--- src/rtl/instruction_fetch_unit_if.sv ---
// Instruction memory read port: word read request with BUSYWAIT back-pressure.
//   master (fetch unit): drives IMEM_READ, IMEM_ADDRESS; receives IMEM_READDATA, IMEM_BUSYWAIT
//   slave  (memory)    : the reverse directions
interface instruction_fetch_unit_if;
    localparam int unsigned XLEN = 32;

    logic            IMEM_READ;
    logic [XLEN-1:0] IMEM_ADDRESS;
    logic [XLEN-1:0] IMEM_READDATA;
    logic            IMEM_BUSYWAIT;

    modport master (
        output IMEM_READ,
        output IMEM_ADDRESS,
        input  IMEM_READDATA,
        input  IMEM_BUSYWAIT
    );

    modport slave (
        input  IMEM_READ,
        input  IMEM_ADDRESS,
        output IMEM_READDATA,
        output IMEM_BUSYWAIT
    );
endinterface

--- src/rtl/instruction_fetch_unit.sv ---
// Instruction fetch stage: owns the PC, reads instruction memory and feeds IF/ID.
// Absorbs memory latency (BUSYWAIT), downstream stalls (single-entry buffer) and
// branch redirects (draining an in-flight read at its original address).
// Ports:
//   CLK, RESET        clock, synchronous active-high reset
//   STALL             IF/ID held; presented instruction must not advance
//   BRANCH_TAKEN      one-cycle redirect pulse, BRANCH_TARGET word address (bits[1:0] ignored)
//   imem              instruction memory read port (master side)
//   PC_OUT, PC_PLUS_FOUR_OUT, INSTRUCTION_OUT, INSTR_VALID
//                     IF/ID inputs; zeros and NOP when INSTR_VALID=0
module instruction_fetch_unit #(
    parameter logic [31:0] RESET_PC  = 32'h0000_0000,
    parameter logic [31:0] NOP_INSTR = 32'h0000_0013
) (
    input  logic                     CLK,
    input  logic                     RESET,
    input  logic                     STALL,
    input  logic                     BRANCH_TAKEN,
    input  logic [31:0]              BRANCH_TARGET,
    instruction_fetch_unit_if.master imem,
    output logic [31:0]              PC_OUT,
    output logic [31:0]              PC_PLUS_FOUR_OUT,
    output logic [31:0]              INSTRUCTION_OUT,
    output logic                     INSTR_VALID
);
    localparam int unsigned XLEN = 32;

    typedef enum logic [1:0] {
        FETCH = 2'd0,
        HOLD  = 2'd1,
        DRAIN = 2'd2
    } state_t;

    state_t          state_q, state_d;
    logic [XLEN-1:0] pc_q, pc_d;
    logic [XLEN-1:0] req_addr_q, req_addr_d;
    logic [XLEN-1:0] hold_instr_q, hold_instr_d;
    logic [XLEN-1:0] hold_pc_q, hold_pc_d;

    logic [XLEN-1:0] target_aligned;
    logic [XLEN-1:0] pc_plus_four;
    logic            imem_read_c;
    logic [XLEN-1:0] imem_addr_c;
    logic            sel_valid;
    logic [XLEN-1:0] sel_pc;
    logic [XLEN-1:0] sel_instr;
    logic            unused_target_lsbs;

    // Targets are forced to word alignment; the low bits carry no information.
    assign target_aligned     = {BRANCH_TARGET[XLEN-1:2], 2'b00};
    assign unused_target_lsbs = ^BRANCH_TARGET[1:0];
    assign pc_plus_four       = pc_q + XLEN'(4);

    // State register.
    always_ff @(posedge CLK) begin
        if (RESET) begin
            state_q      <= FETCH;
            pc_q         <= RESET_PC;
            req_addr_q   <= RESET_PC;
            hold_instr_q <= '0;
            hold_pc_q    <= '0;
        end else begin
            state_q      <= state_d;
            pc_q         <= pc_d;
            req_addr_q   <= req_addr_d;
            hold_instr_q <= hold_instr_d;
            hold_pc_q    <= hold_pc_d;
        end
    end

    // Next-state, memory request and presented-instruction selection.
    always_comb begin
        state_d      = state_q;
        pc_d         = pc_q;
        req_addr_d   = req_addr_q;
        hold_instr_d = hold_instr_q;
        hold_pc_d    = hold_pc_q;
        imem_read_c  = 1'b0;
        imem_addr_c  = pc_q;
        sel_valid    = 1'b0;
        sel_pc       = '0;
        sel_instr    = NOP_INSTR;

        case (state_q)
            FETCH: begin
                imem_read_c = 1'b1;
                req_addr_d  = pc_q;
                if (BRANCH_TAKEN) begin
                    // A busy read must finish at its old address before the target is issued.
                    pc_d = target_aligned;
                    if (imem.IMEM_BUSYWAIT) begin
                        state_d = DRAIN;
                    end
                end else if (!imem.IMEM_BUSYWAIT) begin
                    pc_d = pc_plus_four;
                    if (STALL) begin
                        hold_instr_d = imem.IMEM_READDATA;
                        hold_pc_d    = pc_q;
                        state_d      = HOLD;
                    end else begin
                        sel_valid = 1'b1;
                        sel_pc    = pc_q;
                        sel_instr = imem.IMEM_READDATA;
                    end
                end
            end

            HOLD: begin
                if (BRANCH_TAKEN) begin
                    pc_d    = target_aligned;
                    state_d = FETCH;
                end else begin
                    sel_valid = 1'b1;
                    sel_pc    = hold_pc_q;
                    sel_instr = hold_instr_q;
                    if (!STALL) begin
                        state_d = FETCH;
                    end
                end
            end

            DRAIN: begin
                // Keep the abandoned address stable until the memory lets go.
                imem_read_c = 1'b1;
                imem_addr_c = req_addr_q;
                if (BRANCH_TAKEN) begin
                    pc_d = target_aligned;
                end
                if (!imem.IMEM_BUSYWAIT) begin
                    state_d = FETCH;
                end
            end

            default: begin
                state_d = FETCH;
            end
        endcase

        if (RESET) begin
            imem_read_c = 1'b0;
            sel_valid   = 1'b0;
        end
    end

    assign imem.IMEM_READ    = imem_read_c;
    assign imem.IMEM_ADDRESS = imem_addr_c;

    assign INSTR_VALID      = sel_valid;
    assign INSTRUCTION_OUT  = sel_valid ? sel_instr : NOP_INSTR;
    assign PC_OUT           = sel_valid ? sel_pc : '0;
    assign PC_PLUS_FOUR_OUT = sel_valid ? (sel_pc + XLEN'(4)) : '0;
endmodule
--- src/flat_wrapper.sv ---
// flat-port wrapper written by rule: the top's interface ports become plain ports
module instruction_fetch_unit_flat 
#(
    parameter logic [31:0] RESET_PC  = 32'h0000_0000,
    parameter logic [31:0] NOP_INSTR = 32'h0000_0013
)
  (CLK, RESET, STALL, BRANCH_TAKEN, BRANCH_TARGET, PC_OUT, PC_PLUS_FOUR_OUT, INSTRUCTION_OUT, INSTR_VALID, imem_IMEM_READ, imem_IMEM_ADDRESS, imem_IMEM_READDATA, imem_IMEM_BUSYWAIT);
  instruction_fetch_unit_if imem_i ();
  input  logic CLK;
  input  logic RESET;
  input  logic STALL;
  input  logic BRANCH_TAKEN;
  input  logic [31:0] BRANCH_TARGET;
  output logic [31:0] PC_OUT;
  output logic [31:0] PC_PLUS_FOUR_OUT;
  output logic [31:0] INSTRUCTION_OUT;
  output logic INSTR_VALID;
  output wire logic [$bits(imem_i.IMEM_READ)-1:0] imem_IMEM_READ;
  output wire logic [$bits(imem_i.IMEM_ADDRESS)-1:0] imem_IMEM_ADDRESS;
  input wire logic [$bits(imem_i.IMEM_READDATA)-1:0] imem_IMEM_READDATA;
  input wire logic [$bits(imem_i.IMEM_BUSYWAIT)-1:0] imem_IMEM_BUSYWAIT;
  assign imem_IMEM_READ = imem_i.IMEM_READ;
  assign imem_IMEM_ADDRESS = imem_i.IMEM_ADDRESS;
  assign imem_i.IMEM_READDATA = imem_IMEM_READDATA;
  assign imem_i.IMEM_BUSYWAIT = imem_IMEM_BUSYWAIT;
  instruction_fetch_unit #(.RESET_PC(RESET_PC), .NOP_INSTR(NOP_INSTR)) u_core (.CLK(CLK), .RESET(RESET), .STALL(STALL), .BRANCH_TAKEN(BRANCH_TAKEN), .BRANCH_TARGET(BRANCH_TARGET), .imem(imem_i), .PC_OUT(PC_OUT), .PC_PLUS_FOUR_OUT(PC_PLUS_FOUR_OUT), .INSTRUCTION_OUT(INSTRUCTION_OUT), .INSTR_VALID(INSTR_VALID));
endmodule
--- config.mk ---
export PLATFORM = ihp-sg13g2
export DESIGN_NAME = instruction_fetch_unit_flat
export DESIGN_NICKNAME = d
export VERILOG_FILES = /design/src/rtl/instruction_fetch_unit_if.sv /design/src/rtl/instruction_fetch_unit.sv /design/src/flat_wrapper.sv
export SDC_FILE = /design/constraint.sdc
export NUM_CORES = 1
export LEC_CHECK = 0
export CAP_MARGIN = 20
export CORE_MARGIN = 20
export CORE_UTILIZATION = 43
export CTS_CLUSTER_DIAMETER = 30
export DETAILED_ROUTE_END_ITERATION = 16
export DONT_BUFFER_PORTS = 1
export MAX_ROUTING_LAYER = Metal4
export PLACE_DENSITY = 0.65
export RECOVER_POWER = 25
export SLEW_MARGIN = 10
export SYNTH_ARGS = -nofsm -noshare
export SYNTH_HDL_FRONTEND = slang
export SYNTH_SLANG_ARGS = --single-unit
--- constraint.sdc ---
create_clock -name CLK -period 2.9 [get_ports CLK]
set_input_delay 0.58 -clock CLK [delete_from_list [all_inputs] [get_ports CLK]]
set_output_delay 0.58 -clock CLK [all_outputs]
set_load 0.05 [all_outputs]
==> results of run 1 <==
## worst max path at each step
stage	end	slack, ns	cells past startpoint
after global routing	PC_PLUS_FOUR_OUT[26]	-0.04	13
after detailed placement	PC_PLUS_FOUR_OUT[26]	0.02	9
after CTS	PC_PLUS_FOUR_OUT[26]	0.009	11
after floorplan	PC_PLUS_FOUR_OUT[23]	0.15	10
after global placement	PC_PLUS_FOUR_OUT[29]	0.09	10
final	PC_PLUS_FOUR_OUT[24]	0.10	12
## repair_timing
item / 4_1_cts / 5_1_grt
pin swaps: 4 / 19
setup buffers: 9 / 20
setup endpoints to repair: 37 / 43
gates cloned: 0 / 0
gates resized for setup: 5 / 20
## worst max-delay path, delay by kind of cell, from the launching register on
kind / cells / cell delay (ns)
AND/OR/NAND/NOR: 5 / 0.81
flip-flops: 1 / 0.19
buffers and inverters: 5 / 0.54
multiplexers: 1 / 0.21
AO/OA/AOI/OAI: 1 / 0.11
## routing by layer
metal / GRT usage [%] / up-vias / wire length, um
Metal5: - / - / 0
Metal1: - / 4185 / -
Metal2: 24.2 / 3719 / 19500
Metal3: 16.0 / 205 / 17500
Metal4: 0.112 / 0 / 1380
## sequential cells by signal, summed over array words and instances, names as in the netlist
register / cells
u_core.hold_instr_q: 32
u_core.hold_pc_q: 30
u_core.pc_q: 30
u_core.req_addr_q: 30
u_core.state_q: 2
## cell families (layout without fill, tap and decap cells)
group	count (synthesis)	after routing	synth area share (%)
flip-flops	124	124	41.5
AND/OR/NAND/NOR	490	490	27.4
multiplexers	25	25	3.10
buffers and inverters	160	318	8.69
other	2	130	0.0991
XOR/XNOR	12	12	1.19
AO/OA/AOI/OAI	270	270	18.0
## cell type report
class	count	area (um^2)	share of cell area (%)
Multi-Input combinational cell	797	7350	38.8
Timing Repair Buffer	238	2870	15.2
Inverter	27	149	0.787
Clock buffer	49	1500	7.95
Sequential cell	124	6070	32.1
Tie cell	130	943	4.99
Clock inverter	4	21.8	0.115
## synth_stat cells (13+ instances only)
| cell | n | area, um^2 |
|---|---|---|
| and2_1 | 35 | 318 |
| nand2_1 | 215 | 1560 |
| inv_1 | 26 | 142 |
| o21ai_1 | 68 | 617 |
| mux2_1 | 25 | 454 |
| dfrbpq_1 | 124 | 6070 |
| nand4_1 | 13 | 142 |
| nand3_1 | 26 | 236 |
| a21oi_1 | 114 | 1030 |
| buf_1 | 115 | 835 |
| nor2_1 | 121 | 878 |
| nor3_1 | 25 | 227 |
| a22oi_1 | 74 | 803 |
## through the flow
step	util (%)	TNS, ns	total power [uW]	hold slack (ns)
after floorplan	-	0	2790	0.277
after global placement	51.0	0	2860	0.285
after detailed placement	51.0	0	2870	0.290
after CTS	55.8	0	5180	0.293
after global routing	56.5	-0.148	5340	0.273
final	56.5	0	5180	0.296
## where the power goes
group / total (uW) / switching (uW) / internal (uW)
clock: 2320 / 680 / 1640
combinational: 409 / 292 / 117
sequential: 2460 / 43.5 / 2410
==> results.cfg, run 1 <==
[synthesis]
synthDistinctLibCells = 37
syn_area_um2 = 14600
syn_avg_cell_area_um2 = 13.5
ys_seq_area_share_pct = 41.5
yosysWarnings = 1
ys_ff_latch = 124
synthCells = 1083
ys_dominant_reg_cell = dfrbpq_1

[critical_path]
path_class = reg -> out
worstPathMaxFanout = 5
cp-end-kind = output pin
required_ns = 2.32
r2r_end = u_core.pc_q[27]
rr_startpoint = u_core.state_q[1]
max_stage_delay_ns = 0.32
critPathArrivalTime_ns = 2.22
start_kind = register
critPathLaunch = u_core.state_q[1]
crit_path_top_delay_cell = or4_1
cp_cell_sequence = buf_8 -> nor3_2 -> buf_1 -> nand2_2 -> buf_1 -> o21ai_1 -> buf_2 -> nand3_1 -> or4_1 -> nor3_2 -> mux2_1 -> buf_8
r2r_slack_ns = 0.76
reg2reg_depth = 13

[min_path]
holdPathEnd = u_core.req_addr_q[2]
min-delay-start = u_core.req_addr_q[2]
hold_path.class = reg -> reg
hold_path_depth = 2

[floorplanning]
core_um2 = 33400
row_count = 48
tap_cells = 0
initial_utilization_pct = 43.8
fp.dieArea_um2 = 50400
ios = 199
die_h_um = 225
die_width_um = 225

[timing]
relSlewSlack_pct = 74.7
finalSetupViolations = 0
finalMaxSlewViolations = 0
clock_skew_ns = 0.00692
min_period_ns = 2.80
drv_fanout = 1
hold_violations = 0
period_share_pct = 96.5
worst_pin_slew_ns = 0.633
setup_ws_ns = 0.103
fmax_mhz = 358

[final_layout]
fin_cells = 1369
final_cell_mix = 214 x nand2_1, 146 x buf_1, 124 x dfrbpq_1, 124 x tiehi, 119 x nor2_1
stdcell_area_um2 = 18900
syn2layout_area_growth_pct = 29.1
final_common_cell = nand2_1
fill_cells = 1854
antennaDiodeCount = 0
layout.nets = 1436
drive_gt1_share_pct = 11.6

[detailed_routing]
first_pass_iters = 5
vias = 8109
drt_iter0_drc = 462
antenna_left = 0
wl_mm = 38.3
drc = 0
viasPerCell = 5.92
avgRoutedWirePerCell_um = 28.0

[power]
ir_drop_v = 0.00600
power.leakage_uw = 1.03
power_density_nw_per_um2 = 274

[place]
io_buffers = 0
place_ws_ns = 0.0230
dp_cells = 1287
hpwl_mm = 29.5
dpl-instance-area_um2 = 17000
finalWeightedCongestion = 0.703

[clock_network]
holdBufCountCts = 0
cts_tree = done
htree_num_levels = 5
root_buffer = buf_8
clockBufferDepth = 3
clkSlewWorstSetupHoldPaths_ns = 0.02
cts_sinks = 124
cts_inserted_buffers = 49
insertion_delay_ns = 0.37

[grt]
antenna_found_initial = 0
grt_max_degree = 168
grt_pass1_vias = 8041
grtUsageTotal_pct = 13.7
grt_pass1_wl_mm = 57.4
grt_remaining_overflow = 0

[status]
status = finished, violations left
violations = fanout limit

[flow_run]
drv_cap = 0
Power figures use the tool's default switching activity.
==> run 2: changes to the inputs <==
--- a/config.mk
+++ b/config.mk
@@ -5,6 +5,7 @@
 export SDC_FILE = /design/constraint.sdc
 export NUM_CORES = 1
 export LEC_CHECK = 0
+export ABC_AREA = 1
 export CAP_MARGIN = 20
 export CORE_MARGIN = 20
 export CORE_UTILIZATION = 43
@@ -12,7 +13,7 @@
 export DETAILED_ROUTE_END_ITERATION = 16
 export DONT_BUFFER_PORTS = 1
 export MAX_ROUTING_LAYER = Metal4
-export PLACE_DENSITY = 0.65
+export PLACE_DENSITY = 0.71
 export RECOVER_POWER = 25
 export SLEW_MARGIN = 10
 export SYNTH_ARGS = -nofsm -noshare
==> run 2 against run 1 <==
The run ends with fanout limit, setup timing unresolved. Clock power about the same. Setup slack worse by 0.62 ns. Power increased by 6.1%. Critical path type unchanged. Fmax down 18%. Largest power group unchanged. Hold slack got worse by 0.023 ns. Synthesized cell count down 4.2%. Critical endpoint is now PC_PLUS_FOUR_OUT[26]. Non-clock buffer count is 78 higher. Sequential cell count is the same.
==> results.cfg, run 2 <==
[floorplanning]
die_h_um = 219
core_um2 = 31000
tap_cells = 0
row_count = 46
fp.dieArea_um2 = 47700
initial_utilization_pct = 44.3
ios = 199
die_width_um = 219

[synthesis]
syn_avg_cell_area_um2 = 13.2
synth_area_leaders = dfrbpq_1 44%, o21ai_1 11%, a21oi_1 9.4%
ys_ff_latch = 124
synthCells = 1038
yosysWarnings = 1
ys_seq_area_share_pct = 44.3
ys_dominant_reg_cell = dfrbpq_1
synthDominantCellAreaShare_pct = 44.3
synth_top_cell_by_area = dfrbpq_1
ys_top_cells_by_count = 160 x o21ai_1, 142 x a21oi_1, 138 x inv_1
synthDistinctLibCells = 28
yosysMostFrequentCell = o21ai_1
syn_area_um2 = 13700

[timing]
rsz0062_at_grt = true
hold_violations = 0
relSlewSlack_pct = 75.5
worst_pin_slew_ns = 0.614
fin_setup_tns_ns = -6.31
finalMaxSlewViolations = 0
clock_skew_ns = 0.00693
min_period_ns = 3.41
drv_fanout = 1
period_share_pct = 118
setup_ws_ns = -0.514
finalSetupViolations = 18
fmax_mhz = 293

[place]
io_buffers = 0
hpwl_mm = 27.9
finalWeightedCongestion = 0.705
dp_cells = 1340
dpl-instance-area_um2 = 17400
place_ws_ns = -0.327

[grt]
grt_pass1_wl_mm = 55.2
grt_max_degree = 32
antenna_found_initial = 0
grt_pass1_vias = 8096
grt_remaining_overflow = 0
grtUsageTotal_pct = 13.8

[clock_network]
cts_sinks = 124
holdBufCountCts = 0
insertion_delay_ns = 0.37
root_buffer = buf_8
clkSlewWorstSetupHoldPaths_ns = 0.03
clockBufferDepth = 3
cts_inserted_buffers = 49
cts_tree = done
htree_num_levels = 5

[power]
p_switching_uw = 1180
swShare_pct = 21.4
power_density_nw_per_um2 = 283
ir_drop_v = 0.00403
internal_power_uw = 4320
power.leakage_uw = 0.865
combPwrFrac_pct = 11.0
finalPower_uw = 5500
seqPwrFrac_pct = 47.2
clkPwrFrac_pct = 41.8

[final_layout]
largest_reg_flops = 32
final_cell_mix = 198 x buf_1, 160 x o21ai_1, 136 x inv_1, 136 x a21oi_1, 124 x tiehi
max_flop_register = u_core.hold_instr_q
antennaDiodeCount = 0
syn2layout_area_growth_pct = 41.9
fin_cells = 1435
stdcell_area_um2 = 19400
fill_cells = 1633
layout.nets = 1502
final_common_cell = buf_1
drive_gt1_share_pct = 15.7

[detailed_routing]
vias = 8024
wl_mm = 35.7
routed-wl-metal3_mm = 16.4
antenna_left = 0
wl_metal2_mm = 18.3
viasPerCell = 5.59
avgRoutedWirePerCell_um = 24.9
wl_metal4_um = 989
drc = 0
drt_iter0_drc = 449
first_pass_iters = 4

[critical_path]
start_kind = register
critPathArrivalTime_ns = 2.83
worstPathMaxFanout = 7
cp-end-kind = output pin
r2r_slack_ns = 0.13
required_ns = 2.32
path_class = reg -> out

[flow_run]
drv_cap = 0

[min_path]
hold_path.class = in -> reg

[status]
status = finished, violations left
violations = fanout limit, setup timing
-- run 2: final cells by class --
cell class,instances,area [um^2],area share (%)
Multi-Input combinational cell,674,6300,32.4
Tie cell,130,943,4.85
Clock inverter,4,21.8,0.112
Inverter,138,769,3.96
Timing Repair Buffer,316,3830,19.7
Clock buffer,49,1500,7.73
Sequential cell,124,6080,31.3
-- run 2: final timing paths --
| kind | startpoint | to | depth (start not counted) |
|---|---|---|---|
| max | u_core.state_q[0] | PC_PLUS_FOUR_OUT[26] | 20 |
| min | RESET | u_core.pc_q[4] | 1 |
| max reg2reg | u_core.state_q[0] | u_core.state_q[1] | 30 |
| min reg2reg | u_core.hold_instr_q[28] | u_core.hold_instr_q[28] | 2 |
-- run 2: power groups by stage --
stage	Combinational, uW	Sequential (uW)	Clock, uW
floorplan	457	2570	0
global placement	546	2610	0
detailed placement	561	2610	0
CTS	592	2600	2310
global route	668	2610	2400
finish	604	2600	2300
-- run 2: per-stage QoR --
step	hold slack [ns]	util [%]
2_1_floorplan	0.266	-
3_3_place_gp	0.276	56.3
3_5_place_dp	0.279	56.3
4_1_cts	0.277	62.8
5_1_grt	0.275	62.8
6_report	0.272	62.8
-- run 2: timing repair --
action                                  4_1_cts  5_1_grt
pin swaps                                    11       17
endpoints found under the hold margin         0        0
gates resized for setup                      30       21
endpoints found under the setup margin       18      119
setup buffers                                57       10
-- run 2: layer usage --
layer / vias to the layer above / share of wire [%] / global-route usage, %
Metal1: 4218 / - / -
Metal2: 3615 / 51 / 24.1
Metal3: 191 / 46 / 16.2
Metal4: 0 / 2.8 / 0.304
Metal5: - / 0 / -
-- run 2: cell families after synthesis --
| kind of cell | Yosys count | synth area share [%] |
|---|---|---|
| AOI/OAI and AO/OA | 382 | 26.7 |
| xor gates and xnor gates | 8 | 0.848 |
| buffers and inverters | 238 | 10.9 |
| DFF | 124 | 44.3 |
| other | 2 | 0.106 |
| and+or+nand+nor | 284 | 17.1 |
-- run 2: worst max-delay path, cell delays in order, from the launching register on --
cell      delay, ns
dfrbpq_2       0.20
nor2_2         0.08
nand2b_2       0.06
nor2_2         0.16
a22oi_1        0.15
nor2_2         0.10
nand2_2        0.06
nor3_2         0.11
nand2_2        0.08
nor4_2         0.20
nand4_1        0.17
buf_2          0.13
nor3_2         0.09
nand3_1        0.16
nor3_2         0.18
buf_2          0.13
buf_1          0.07
buf_2          0.07
a21oi_2        0.06
nor3_2         0.10
buf_8          0.12
==> run 3: changes to the inputs <==
--- a/config.mk
+++ b/config.mk
@@ -7,6 +7,7 @@
 export LEC_CHECK = 0
 export ABC_AREA = 1
 export CAP_MARGIN = 20
+export CORE_ASPECT_RATIO = 1.5
 export CORE_MARGIN = 20
 export CORE_UTILIZATION = 43
 export CTS_CLUSTER_DIAMETER = 30
==> run 3 against run 2 <==
The flow still finishes with violations (fanout limit, setup timing). Sequential cell count stayed put. Fmax decreased by 1.2%. Setup slack worse by 0.040 ns. Combinational power is 5.0% lower. Power fell by 0.45%. Clock power about the same. First-iteration DRC count rose by 24%. Via count grew 3.0%. Sequential power about the same. Largest cell class unchanged.
==> results.cfg, run 3 (synthesized netlist as in run 2, its figures left out) <==
[floorplanning]
initial_utilization_pct = 43.7
die_width_um = 186
core_um2 = 31300
tap_cells = 0
fp.dieArea_um2 = 48000
row_count = 57
die_h_um = 259
ios = 199

[clock_network]
cts_tree = done
holdBufCountCts = 0
insertion_delay_ns = 0.36
cts_sinks = 124
clockBufferDepth = 3
root_buffer = buf_8
cts_inserted_buffers = 49
htree_num_levels = 5
clkSlewWorstSetupHoldPaths_ns = 0.03

[critical_path]
critPathLaunch = u_core.state_q[0]
timing.critical_path.max_delay_family = simple AND/OR/NAND/NOR gates
cp-endpoint = PC_PLUS_FOUR_OUT[29]
required_ns = 2.32
path_buf_inv = 7
critPathArrivalTime_ns = 2.87
cp_cell_sequence = nor2_2 -> nand2b_2 -> nor2_2 -> buf_2 -> buf_1 -> a22oi_1 -> nor2_2 -> buf_2 -> nand2_2 -> nor3_2 -> nand2_2 -> nor4_2 -> buf_2 -> nand4_1 -> buf_2 -> buf_2 -> inv_2 -> nand3_1 -> nor3_2 -> nand3_1 -> nor2b_1 -> nand2b_1 -> and3_2
cp_num_cells = 23
r2r_end = u_core.pc_q[30]
reg2reg_depth = 16
cp-end-kind = output pin
rr_startpoint = u_core.pc_q[2]
start_kind = register
max_stage_delay_ns = 0.23
worstPathMaxFanout = 3
crit_path_top_delay_cell = and3_2
path_class = reg -> out
r2r_slack_ns = 0.30
cpMostUsedCell = buf_2

[detailed_routing]
viasPerCell = 5.68
drt_iter0_drc = 557
wl_mm = 35.3
drc = 0
first_pass_iters = 5
vias = 8267
routed-wl-metal3_mm = 15.2
antenna_left = 0
wl_metal4_mm = 1.63
avgRoutedWirePerCell_um = 24.2
wl_metal2_mm = 18.4

[final_layout]
largest_reg_flops = 32
syn2layout_area_growth_pct = 43.3
stdcell_area_um2 = 19600
final_common_cell = buf_1
max_flop_register = u_core.hold_instr_q
antennaDiodeCount = 0
drive_gt1_share_pct = 16.8
final_cell_mix = 215 x buf_1, 160 x o21ai_1, 135 x inv_1, 135 x a21oi_1, 124 x tiehi
layout.nets = 1523

[place]
hpwl_mm = 27.1
io_buffers = 0
finalWeightedCongestion = 0.634
place_ws_ns = -0.315
dpl-instance-area_um2 = 17400

[flow_run]
drv_cap = 0

[grt]
antenna_found_initial = 0
grt_remaining_overflow = 0
grt_pass1_vias = 7874
grt_pass1_wl_mm = 53.8
grtUsageTotal_pct = 13.6
grt_max_degree = 32

[min_path]
hold_path.class = in -> reg

[timing]
finalMaxSlewViolations = 0
clock_skew_ns = 0.00628
setup_ws_ns = -0.554
relSlewSlack_pct = 75.9
hold_violations = 0
drv_fanout = 1
rsz0062_at_grt = true
fmax_mhz = 290
worst_pin_slew_ns = 0.604
min_period_ns = 3.45
finalSetupViolations = 19
period_share_pct = 119

[status]
status = finished, violations left
violations = fanout limit, setup timing

[power]
ir_drop_v = 0.00444
finalPower_uw = 5480
power_density_nw_per_um2 = 279
power.leakage_uw = 0.882
==> run 3: what timing repair did <==
action	in CTS	in global routing
setup buffers	75	19
setup endpoints to repair	71	85
pin swaps	10	15
hold endpoints to repair	0	0
gates resized for setup	27	47
==> run 3: routing by layer <==
metal | share of wire (%) | up-vias | track usage, %
Metal1 | - | 4272 | -
Metal4 | 4.6 | 0 | 0.272
Metal2 | 52 | 3706 | 25.6
Metal5 | 0 | - | -
Metal3 | 43 | 289 | 14.6
==> run 3: through the flow <==
step                setup TNS [ns]  instances  util (%)  hold WS (ns)
floorplan                    -2.44       1166         -         0.266
global placement             -2.96       1341      55.4         0.275
detailed placement           -3.79       1341      55.4         0.279
CTS                          -4.23       1467      62.3         0.270
global route                -11.30       1456      62.7         0.263
finish                       -8.06       1456      62.7         0.274
==> run 3: worst min path at each step <==
stage / from / to / slack [ns] / cells past startpoint
2_1_floorplan: u_core.req_addr_q[2] / u_core.req_addr_q[2] / 0.27 / 2
3_3_place_gp: u_core.req_addr_q[2] / u_core.req_addr_q[2] / 0.27 / 2
3_5_place_dp: u_core.hold_instr_q[14] / u_core.hold_instr_q[14] / 0.28 / 2
4_1_cts: RESET / u_core.pc_q[6] / 0.27 / 1
5_1_grt: RESET / u_core.pc_q[4] / 0.26 / 1
6_report: RESET / u_core.pc_q[6] / 0.27 / 1
==> run 3: area by class of cell <==
cell class                 instances  area (um^2)
fill                            1659        11700
timing repair buffer             337         3970
clock inverter                     4         21.8
inverter                         138          767
sequential                       124         6080
multi-input combinational        674         6360
clock buffer                      49         1500
tie                              130          943
==> run 3: power breakdown <==
| part | internal (uW) | switching, uW |
|---|---|---|
| Combinational | 155 | 419 |
| Sequential | 2510 | 80.8 |
| Clock | 1640 | 672 |
